[src/rtl/led_blink_pkg.sv]
`default_nettype none
// ============================================================================
//  Module      : led_blink_pkg
//  Description : Shared mode encodings and elaboration helpers for the
//                multi-channel LED driver.
//  Revision    : 1.0 - initial release
// ============================================================================
package led_blink_pkg;

    localparam logic [1:0] MODE_OFF     = 2'd0;
    localparam logic [1:0] MODE_ON      = 2'd1;
    localparam logic [1:0] MODE_BLINK   = 2'd2;
    localparam logic [1:0] MODE_ONESHOT = 2'd3;

    // Clock cycles per tick; the caller must choose an exact divisor >= 2.
    function automatic int calc_div(input int clk_hz, input int tick_hz);
        return clk_hz / tick_hz;
    endfunction

    // Bit width needed to index v items, never less than one bit.
    function automatic int clog2_min1(input int v);
        return (v <= 2) ? 1 : $clog2(v);
    endfunction

endpackage
`default_nettype wire

[src/rtl/led_blink_array_tick_gen.sv]
`default_nettype none
// ============================================================================
//  Module      : tick_gen
//  Description : Free-running prescaler producing a one-cycle tick every
//                CLK_HZ/TICK_HZ clocks.
//  Revision    : 1.0 - initial release
// ============================================================================
module tick_gen
    import led_blink_pkg::*;
#(
    parameter int CLK_HZ  = 125_000_000,
    parameter int TICK_HZ = 1000
) (
    input  logic clk,
    input  logic rst_n,
    output logic tick
);

    localparam int             c_DIV  = calc_div(CLK_HZ, TICK_HZ);
    localparam int             c_CW   = clog2_min1(c_DIV);
    localparam logic [c_CW-1:0] c_LAST = c_CW'(c_DIV - 1);

    logic [c_CW-1:0] r_cnt;

    always_ff @(posedge clk or negedge rst_n) begin
        if (!rst_n) begin
            r_cnt <= '0;
        end else if (r_cnt == c_LAST) begin
            r_cnt <= '0;
        end else begin
            r_cnt <= r_cnt + c_CW'(1);
        end
    end

    assign tick = (r_cnt == c_LAST);

endmodule
`default_nettype wire

[src/rtl/led_blink_array.sv]
`default_nettype none
// ============================================================================
//  Module      : led_blink_array
//  Description : N_CH independent LED channels (OFF/ON/BLINK/ONESHOT) sharing
//                one prescaler tick, configured through a single-cycle write.
//  Revision    : 1.0 - initial release
// ============================================================================
module led_blink_array
    import led_blink_pkg::*;
#(
    parameter int CLK_HZ  = 125_000_000,
    parameter int TICK_HZ = 1000,
    parameter int N_CH    = 4,
    parameter int PER_W   = 12
) (
    input  logic                          clk,
    input  logic                          rst_n,
    input  logic                          cfg_we,
    input  logic [clog2_min1(N_CH)-1:0]   cfg_ch,
    input  logic [1:0]                    cfg_mode,
    input  logic [PER_W-1:0]              cfg_half,
    output logic [N_CH-1:0]               led,
    output logic [N_CH-1:0]               busy,
    output logic                          tick
);

    localparam int c_CHW = clog2_min1(N_CH);

    logic             w_tick;
    logic [PER_W-1:0] w_half_in;

    tick_gen #(
        .CLK_HZ  (CLK_HZ),
        .TICK_HZ (TICK_HZ)
    ) u_tick_gen (
        .clk   (clk),
        .rst_n (rst_n),
        .tick  (w_tick)
    );

    assign tick      = w_tick;
    assign w_half_in = (cfg_half == '0) ? PER_W'(1) : cfg_half;

    genvar g;
    generate
        for (g = 0; g < N_CH; g++) begin : g_ch
            logic [1:0]       r_mode;
            logic [PER_W-1:0] r_half;
            logic [PER_W-1:0] r_cnt;
            logic             r_led;
            logic             w_wr;
            logic             w_hit;

            // Channel indices beyond N_CH never match, so such writes drop.
            assign w_wr  = cfg_we && (cfg_ch == c_CHW'(g));
            assign w_hit = (r_cnt == (r_half - PER_W'(1)));

            // A write takes priority over a coincident tick for this channel.
            always_ff @(posedge clk or negedge rst_n) begin
                if (!rst_n) begin
                    r_mode <= MODE_OFF;
                    r_half <= '0;
                    r_cnt  <= '0;
                    r_led  <= 1'b0;
                end else if (w_wr) begin
                    r_mode <= cfg_mode;
                    r_half <= w_half_in;
                    r_cnt  <= '0;
                    r_led  <= (cfg_mode != MODE_OFF);
                end else if (w_tick) begin
                    case (r_mode)
                        MODE_BLINK: begin
                            if (w_hit) begin
                                r_led <= ~r_led;
                                r_cnt <= '0;
                            end else begin
                                r_cnt <= r_cnt + PER_W'(1);
                            end
                        end
                        MODE_ONESHOT: begin
                            if (w_hit) begin
                                r_led  <= 1'b0;
                                r_mode <= MODE_OFF;
                                r_cnt  <= '0;
                            end else begin
                                r_cnt <= r_cnt + PER_W'(1);
                            end
                        end
                        default: begin
                        end
                    endcase
                end
            end

            assign led[g]  = r_led;
            assign busy[g] = (r_mode == MODE_ONESHOT);
        end
    endgenerate

endmodule
`default_nettype wire

[config.mk]
export PLATFORM = ihp-sg13g2
export DESIGN_NAME = led_blink_array
export DESIGN_NICKNAME = d
export VERILOG_FILES = /design/src/rtl/led_blink_pkg.sv /design/src/rtl/led_blink_array_tick_gen.sv /design/src/rtl/led_blink_array.sv
export SDC_FILE = /design/constraint.sdc
export NUM_CORES = 1
export LEC_CHECK = 0
export BUFFER_PORTS_ARGS = -buffer_cell sg13g2_buf_2
export CAP_MARGIN = 20
export CELL_PAD_IN_SITES_DETAIL_PLACEMENT = 0
export CELL_PAD_IN_SITES_GLOBAL_PLACEMENT = 1
export CORE_MARGIN = 17
export CORE_UTILIZATION = 48
export DETAILED_ROUTE_END_ITERATION = 8
export GPL_TIMING_DRIVEN = 0
export PLACE_DENSITY = 0.87
export SYNTH_ARGS = -nofsm -noshare
export SYNTH_HDL_FRONTEND = slang
export SYNTH_SLANG_ARGS = --single-unit
[constraint.sdc]
create_clock -name clk -period 1.8 [get_ports clk]
set_input_delay 0 -clock clk [delete_from_list [all_inputs] [get_ports clk]]
set_output_delay 0 -clock clk [all_outputs]
set_load 0.005 [all_outputs]
==> out/qor.yml, run 1 <==
sta:
  finalCritPeriodShare_pct: 94.8
  drv_fanout: 1
  hold_viol: 0
  fin_crit_ps: 1710
  setup_tns_ps: 0
  fin_skew_ps: 4.23
  slew_violations: 0
  whs_ps: 0.841
  max_slew_margin_pct: 88.3
  setup_slack_ps: 93.0
  worstMarginPinSlew_ps: 293
  max_freq_ghz: 0.586
  finalSetupViolCount: 0
setup_path:
  critPathKind: "flop to flop"
  start_kind: "flop"
  worstPathMaxFanout: 8
  path_cells: "or4_1 > buf_2 > or2_1 > buf_2 > a21o_1 > a221oi_1 > nand4_1 > buf_2 > buf_4 > buf_2 > nand3_1 > nand3_1"
  max_stage_delay_ps: 220
  critical_path.top_delay_family: "simple AND/OR/NAND/NOR gates"
  r2r-start: "g_ch[3].r_half[1]"
  critPathArrivalTime_ps: 1950
  cp-startpoint: "g_ch[3].r_half[1]"
  crit_top_cell: "buf_2"
  critPathRequiredTime_ps: 2040
  crit_path_end_kind: "flop"
  worst-path-buf-inv: 5
  crit_slowest_cell: "or4_1"
grt:
  grt_max_degree: 17
  antenna_found_initial: 0
  grt-ovfl-total: 0
  grt_first_pass_wirelength_mm: 40.9
  grt_usage_pct: 8.38
  grt_pass1_vias: 6374
route:
  first_pass_iters: 5
  drc: 0
  ant_nets: 0
  vias_per_cell: 6.47
  wl_per_cell_microns: 26.1
  drt_iter0_drc: 336
  vias: 6391
  drt-total-wl_mm: 25.8
synthesis:
  syn_inst: 829
  ys_types: 38
  yosysSeqAreaShare_pct: 44.8
  dominantRegCellSynth: "dfrbpq_1"
  ys_seq_elements: 125
  netlist_area_sq_um: 13700
  syn_avg_cell_area_sq_um: 16.5
  syn-num-nets: 848
  yosysWarnings: 1
floorplanning:
  die_w_microns: 203
  core_area_sq_um: 27900
  die_h_microns: 203
  die_area_sq_um: 41100
  start_util_pct: 48.9
  rows: 44
  num_tap_cells: 0
  ios: 28
place:
  io_buffers: 26
  dp.final_hpwl_mm: 18.5
  gp_congestion: 0.461
  place_ws_ps: -167
cells_and_area:
  syn_to_final_growth_pct: 18.6
  drive_gt1_share_pct: 15.9
  fillers: 1438
  num-nets-final: 1006
  n_antenna_cell: 0
clocking:
  cts_buffer_depth: 3
  clock-sinks: 125
  cts.htree.levels: 5
  clockRootBuffer: "buf_8"
  clkTransAtPathRegs_ps: 30
  numCtsBuffers: 49
  clock_latency_ps: 360
  cts_tree: "done"
power_and_ir_drop:
  irDropWorstVdd_mv: 9.34
  finalPower_mw: 8.94
  p_leak_nw: 853
  p_per_area_nw_per_um2: 551
worst_hold_path:
  min_path_type: "input port to async pin"
job:
  drv_cap: 0
outcome:
  run_status: "finished with violations"
  violations: "fanout limit"
-- final cells by class --
cell class,count,area (sq um),share of cell area [%]
plain buffers,67,644,3.97
flip-flops and latches,125,6120,37.8
clock inverters,3,16.3,0.101
clock buffers,49,1500,9.28
inverters,22,120,0.739
repair buffers,108,983,6.07
multi-input cells,614,6820,42.1
-- synthesized netlist by cell type, types with 5 or more instances --
library cell,instances,area (sq um)
a21o_1,8,102
a21oi_1,27,245
a21oi_2,10,145
a22oi_1,6,65.1
and2_1,30,272
and3_1,14,178
and4_1,10,145
buf_1,34,247
buf_2,24,218
buf_4,7,102
dfrbpq_1,125,6120
inv_1,22,120
mux2_1,56,1020
mux2_2,5,99.8
nand2_1,74,537
nand2b_1,14,127
nand3_1,32,290
nand3b_1,6,76.2
nand4_1,18,196
nor2_1,41,298
nor2b_1,32,290
nor3_1,39,354
nor4_1,26,283
nor4_2,9,196
o21ai_1,65,590
or2_1,10,90.7
or3_1,6,76.2
or4_1,6,87.1
xnor2_1,36,523
xor2_1,23,334
-- sequential cells by signal (all words and copies together) (netlist names) --
name,flops
g_ch.r_cnt,48
g_ch.r_half,48
g_ch.r_led,4
g_ch.r_mode,8
u_tick_gen.r_cnt,17
-- per-stage QoR --
| stage | utilization, % | area, sq um | instances |
|---|---|---|---|
| 2_1_floorplan | - | 13700 | 829 |
| 3_3_place_gp | 49.8 | 13900 | 855 |
| 3_5_place_dp | 50.9 | 14200 | 900 |
| 4_1_cts | 57.4 | 16100 | 972 |
| 5_1_grt | 58.0 | 16200 | 988 |
| 6_report | 58.0 | 16200 | 988 |
-- timing repair --
| item | in CTS | in global routing |
|---|---|---|
| gates resized for setup | 4 | 14 |
| setup endpoints to repair | 35 | 37 |
| hold buffers | 14 | 0 |
| cloned | 0 | 0 |
| setup buffers | 6 | 17 |
| hold endpoints to repair | 56 | 0 |
| pin swaps | 7 | 14 |
-- per-layer routing --
layer / global-route usage [%] / vias to the layer above / routed length (microns)
Metal2: 20.9 / 2926 / 13600
Metal3: 13.2 / 144 / 11200
Metal4: 0.260 / 2 / 1020
Metal5: 0 / - / 3
Metal1: - / 3319 / -
-- worst paths after layout --
| check | to | slack (ps) | cells past startpoint |
|---|---|---|---|
| max | g_ch[3].r_led | 90 | 12 |
| min | u_tick_gen.r_cnt[8] | 0.8 | 2 |
| max reg2reg | g_ch[3].r_led | 90 | 12 |
| min reg2reg | u_tick_gen.r_cnt[7] | 290 | 1 |
| max in group asynchronous | g_ch[1].r_half[8] | 1220 | 4 |
| min in group clk | g_ch[1].r_half[0] | 40 | 4 |
-- cells in the final DEF, fill, tap and decap left out, drive strengths merged --
| cell | n |
|---|---|
| or3 | 6 |
| nand2b | 14 |
| xor2 | 23 |
| or2 | 10 |
| nor4 | 35 |
| dlygate4sd2 | 1 |
| dlygate4sd3 | 14 |
| nor3 | 43 |
| a221oi | 4 |
| a21oi | 37 |
| a21o | 8 |
| dfrbpq | 125 |
| and2 | 31 |
| and3 | 14 |
| a22oi | 6 |
| buf | 209 |
| or4 | 7 |
| mux2 | 61 |
| o21ai | 65 |
| nand3b | 6 |
| xnor2 | 36 |
| nor2 | 41 |
| nand3 | 32 |
| nand2 | 75 |
| and4 | 10 |
| nand4 | 18 |
| nor2b | 32 |
| inv | 25 |
-- power by group --
| part | switching (mW) | total, mW | internal [mW] |
|---|---|---|---|
| Combinational | 0.459 | 0.974 | 0.514 |
| Sequential | 0.203 | 4.26 | 4.06 |
| Clock | 1.06 | 3.70 | 2.63 |
-- kinds of logic (layout without fill, tap and decap cells) --
group / Yosys count / in the layout / synth area share [%]
and+or+nand+nor: 374 / 374 / 26.3
DFF: 125 / 125 / 44.8
AOI/OAI and AO/OA: 120 / 120 / 8.81
buffers and inverters: 90 / 249 / 5.63
muxes: 61 / 61 / 8.16
xor gates and xnor gates: 59 / 59 / 6.27
Note: power is estimated with default switching activity, not from simulation.
==> run 2, diff against run 1 <==
Settings changed: CORE_UTILIZATION 48 to 51, PLACE_DENSITY 0.87 to 0.91, REMOVE_ABC_BUFFERS set to 1, SKIP_CTS_REPAIR_TIMING set to 1.
==> out/qor.yml, run 2 (synthesis results as in run 1) <==
setup_path:
  critPathRequiredTime_ps: 2020
  critPathKind: "flop to flop"
  crit_path_end_kind: "flop"
  worstPathMaxFanout: 8
  start_kind: "flop"
  critPathArrivalTime_ps: 1910
cells_and_area:
  top_regs: "g_ch.r_cnt (48), g_ch.r_half (48), u_tick_gen.r_cnt (17)"
  ff_latch_area_sq_um: 6120
  final_cell_mix: "125 x dfrbpq_1, 74 x nand2_1, 65 x o21ai_1"
  layout.cells.non_filler: 928
  n_antenna_cell: 0
  num-nets-final: 946
  fillers: 1332
  drive_gt1_share_pct: 13.3
  syn_to_final_growth_pct: 14.4
  multi_input_area_sq_um: 6810
  layout_commonest_cell: "dfrbpq_1"
outcome:
  run_status: "finished with violations"
  violations: "fanout limit"
clocking:
  cts.htree.levels: 5
  cts_tree: "done"
  cts_buffer_depth: 3
  clock-sinks: 125
  clkTransAtPathRegs_ps: 20
  clock_latency_ps: 370
  numCtsBuffers: 49
  clockRootBuffer: "buf_8"
sta:
  hold_viol: 0
  slew_violations: 0
  whs_ps: 13.4
  finalCritPeriodShare_pct: 93.9
  max_freq_ghz: 0.591
  fin_skew_ps: 9.72
  fin_crit_ps: 1690
  worstMarginPinSlew_ps: 326
  max_slew_margin_pct: 87.0
  drv_fanout: 1
  setup_slack_ps: 109
  finalSetupViolCount: 0
grt:
  grt-ovfl-total: 0
  grt_first_pass_wirelength_mm: 39.8
  grt_max_degree: 17
  grt_pass1_vias: 6109
  antenna_found_initial: 0
  grt_usage_pct: 8.58
route:
  vias_per_cell: 6.64
  vias: 6159
  ant_nets: 0
  drt-total-wl_mm: 25.1
  first_pass_iters: 4
  drt_iter0_drc: 346
  wl_per_cell_microns: 27.0
  drc: 0
floorplanning:
  die_area_sq_um: 39100
  num_tap_cells: 0
  die_h_microns: 198
  die_w_microns: 198
  start_util_pct: 52.8
  rows: 42
  core_area_sq_um: 25900
  ios: 28
power_and_ir_drop:
  p_leak_nw: 745
  p_per_area_nw_per_um2: 569
  irDropWorstVdd_mv: 8.53
place:
  dp.final_hpwl_mm: 17.4
  gp_congestion: 0.491
  io_buffers: 27
  place_ws_ps: -235
  dp.cells: 850
worst_hold_path:
  min_path_type: "input port to flop"
job:
  drv_cap: 0
## run 2: per-stage QoR
stage               util (%)  cell area [sq um]  power [mW]  setup TNS (ps)
detailed placement      52.9              13700        5.17           -1460
floorplan                  -              13000        4.91               0
CTS                     58.8              15200        8.86           -2600
global placement        51.2              13300        5.14          -13800
global route            60.3              15600        9.19           -1.35
finish                  60.3              15600        8.89               0
## run 2: where the power goes
part / internal (mW) / switching [mW] / total, mW
Combinational: 0.483 / 0.426 / 0.909
Sequential: 4.06 / 0.231 / 4.29
Clock: 2.63 / 1.05 / 3.69
## run 2: worst max-delay path: stages, from the launching register on
cell      delay, ps
dfrbpq_1        220
or4_1           270
nor3_2          140
mux2_1          180
a221oi_1        240
nor4_2          110
and2_2          110
buf_2           130
nor4_1          150
## run 2: worst paths after layout
kind | from | end | slack (ps) | depth (start not counted)
setup / recovery | g_ch[2].r_half[1] | g_ch[2].r_cnt[9] | 110 | 8
hold / removal | cfg_we | g_ch[3].r_cnt[1] | 10 | 4
setup reg to reg | g_ch[2].r_half[1] | g_ch[2].r_cnt[9] | 110 | 8
hold reg to reg | u_tick_gen.r_cnt[5] | u_tick_gen.r_cnt[5] | 290 | 1
max in group asynchronous | rst_n | u_tick_gen.r_cnt[14] | 1160 | 4
min in group asynchronous | rst_n | g_ch[3].r_half[11] | 40 | 2
## run 2: layer usage
layer	global-route usage (%)	vias to the layer above	routed length (microns)	part of all wire (%)
Metal3	14.0	97	11000	44
Metal2	21.0	2873	13600	54
Metal4	0.0792	0	540	2.2
Metal5	0	-	0	0
Metal1	-	3189	-	-
## run 2: layout make-up
class | count | area share, %
Multi-Input combinational cell | 614 | 43.6
Clock buffer | 49 | 9.62
Clock inverter | 3 | 0.104
Inverter | 22 | 0.766
Sequential cell | 125 | 39.2
Timing Repair Buffer | 115 | 6.74
==> run 3, diff against run 2 <==
Settings changed: RECOVER_POWER set to 100.
==> out/qor.yml, run 3 (synthesis results as in run 1) <==
sta:
  hold_viol: 0
  finalSetupViolCount: 0
  fin_crit_ps: 1700
  worstMarginPinSlew_ps: 327
  slew_violations: 0
  finalCritPeriodShare_pct: 94.6
  max_slew_margin_pct: 87.0
  fin_skew_ps: 10.4
  drv_fanout: 1
  max_freq_ghz: 0.587
place:
  io_buffers: 27
  dpl_cell_area_sq_um: 13700
  gp_congestion: 0.491
  dp.final_hpwl_mm: 17.4
floorplanning:
  ios: 28
  die_w_microns: 198
  rows: 42
  die_h_microns: 198
  num_tap_cells: 0
  start_util_pct: 52.8
  die_area_sq_um: 39100
  core_area_sq_um: 25900
power_and_ir_drop:
  finalPower_mw: 8.89
  irDropWorstVdd_mv: 8.54
  p_per_area_nw_per_um2: 570
  p_leak_nw: 746
cells_and_area:
  top_regs: "g_ch.r_cnt (48), g_ch.r_half (48), u_tick_gen.r_cnt (17)"
  final_cell_mix: "125 x dfrbpq_1, 74 x nand2_1, 74 x buf_1"
  drive_gt1_share_pct: 12.1
  n_antenna_cell: 0
  syn_to_final_growth_pct: 14.2
  layout_commonest_cell: "dfrbpq_1"
  fin_area_sq_um: 15600
  num-nets-final: 946
clocking:
  cts_tree: "done"
  clock_latency_ps: 370
  clock-sinks: 125
  cts.htree.levels: 5
  cts_buffer_depth: 3
  clockRootBuffer: "buf_8"
  clkTransAtPathRegs_ps: 20
  numCtsBuffers: 49
route:
  drt-total-wl_mm: 25.1
  vias: 6151
  ant_nets: 0
  drt_iter0_drc: 390
  drc: 0
  wl_per_cell_microns: 27.0
  vias_per_cell: 6.63
  first_pass_iters: 5
setup_path:
  crit_path_end_kind: "flop"
  critPathRequiredTime_ps: 2020
  start_kind: "flop"
  r2r_cells: 8
  critPathArrivalTime_ps: 1920
  worstPathMaxFanout: 8
  critPathKind: "flop to flop"
worst_hold_path:
  holdPathStages: 4
  min_path_type: "input port to flop"
grt:
  grt_first_pass_wirelength_mm: 39.8
  metal4_usage_pct: 0.0792
  grt_use_metal3_pct: 14.0
  grt-ovfl-total: 0
  grt_usage_pct: 8.58
  metal2_usage_pct: 21.0
  grt_pass1_vias: 6109
  grt_max_degree: 17
  busiest_layer: "Metal2"
  antenna_found_initial: 0
outcome:
  run_status: "finished with violations"
  violations: "fanout limit"
job:
  drv_cap: 0
[run 3: where the power goes]
part / switching [mW] / total (mW) / internal (mW)
clock network: 1.06 / 3.69 / 2.63
logic: 0.426 / 0.906 / 0.479
registers: 0.231 / 4.29 / 4.06
[run 3: worst paths after layout]
| kind | endpoint | slack (ps) | from |
|---|---|---|---|
| worst max-delay path | g_ch[2].r_cnt[8] | 100 | g_ch[2].r_half[1] |
| worst min-delay path | g_ch[3].r_cnt[1] | 9 | cfg_we |
| worst max register to register | g_ch[2].r_cnt[8] | 100 | g_ch[2].r_half[1] |
| worst min register to register | u_tick_gen.r_cnt[5] | 290 | u_tick_gen.r_cnt[5] |
| max in group asynchronous | u_tick_gen.r_cnt[14] | 1120 | rst_n |
| min in group asynchronous | g_ch[3].r_half[11] | 90 | rst_n |
[run 3: layer usage]
layer   up-vias  wire length, microns  part of all wire, %
Metal5        -                     4                0.016
Metal4        2                   503                  2.0
Metal3       89                 11000                   44
Metal2     2873                 13600                   54
Metal1     3187                     -                    -
[run 3: critical path, stage by stage, from the launching register on]
cell and delay, ps:
dfrbpq_1 220, or4_1 270, nor3_2 140, mux2_1 180, a221oi_1 240, nor4_2 110
and2_2 110, buf_2 130, nor4_1 150
[run 3: layout make-up]
class                           instances  area, sq um
Inverter                               22          120
Clock buffer                           49         1500
Fill cell                            1335        10300
Multi-Input combinational cell        614         6810
Timing Repair Buffer                  115         1030
Sequential cell                       125         6120
Clock inverter                          3         16.3
[run 3: per-stage QoR]
stage          utilization [%]  instances  worst slack, ps  hold slack, ps  setup TNS [ps]
6_report                  60.3        928             97.5            8.78               0
4_1_cts                   58.8        902             -303            -165           -2600
3_5_place_dp              52.9        850             -235             221           -1460
3_3_place_gp              51.2        788             -442             212          -13800
2_1_floorplan                -        761             41.4            95.6               0
5_1_grt                   60.3        928            -1.35            34.5           -1.35
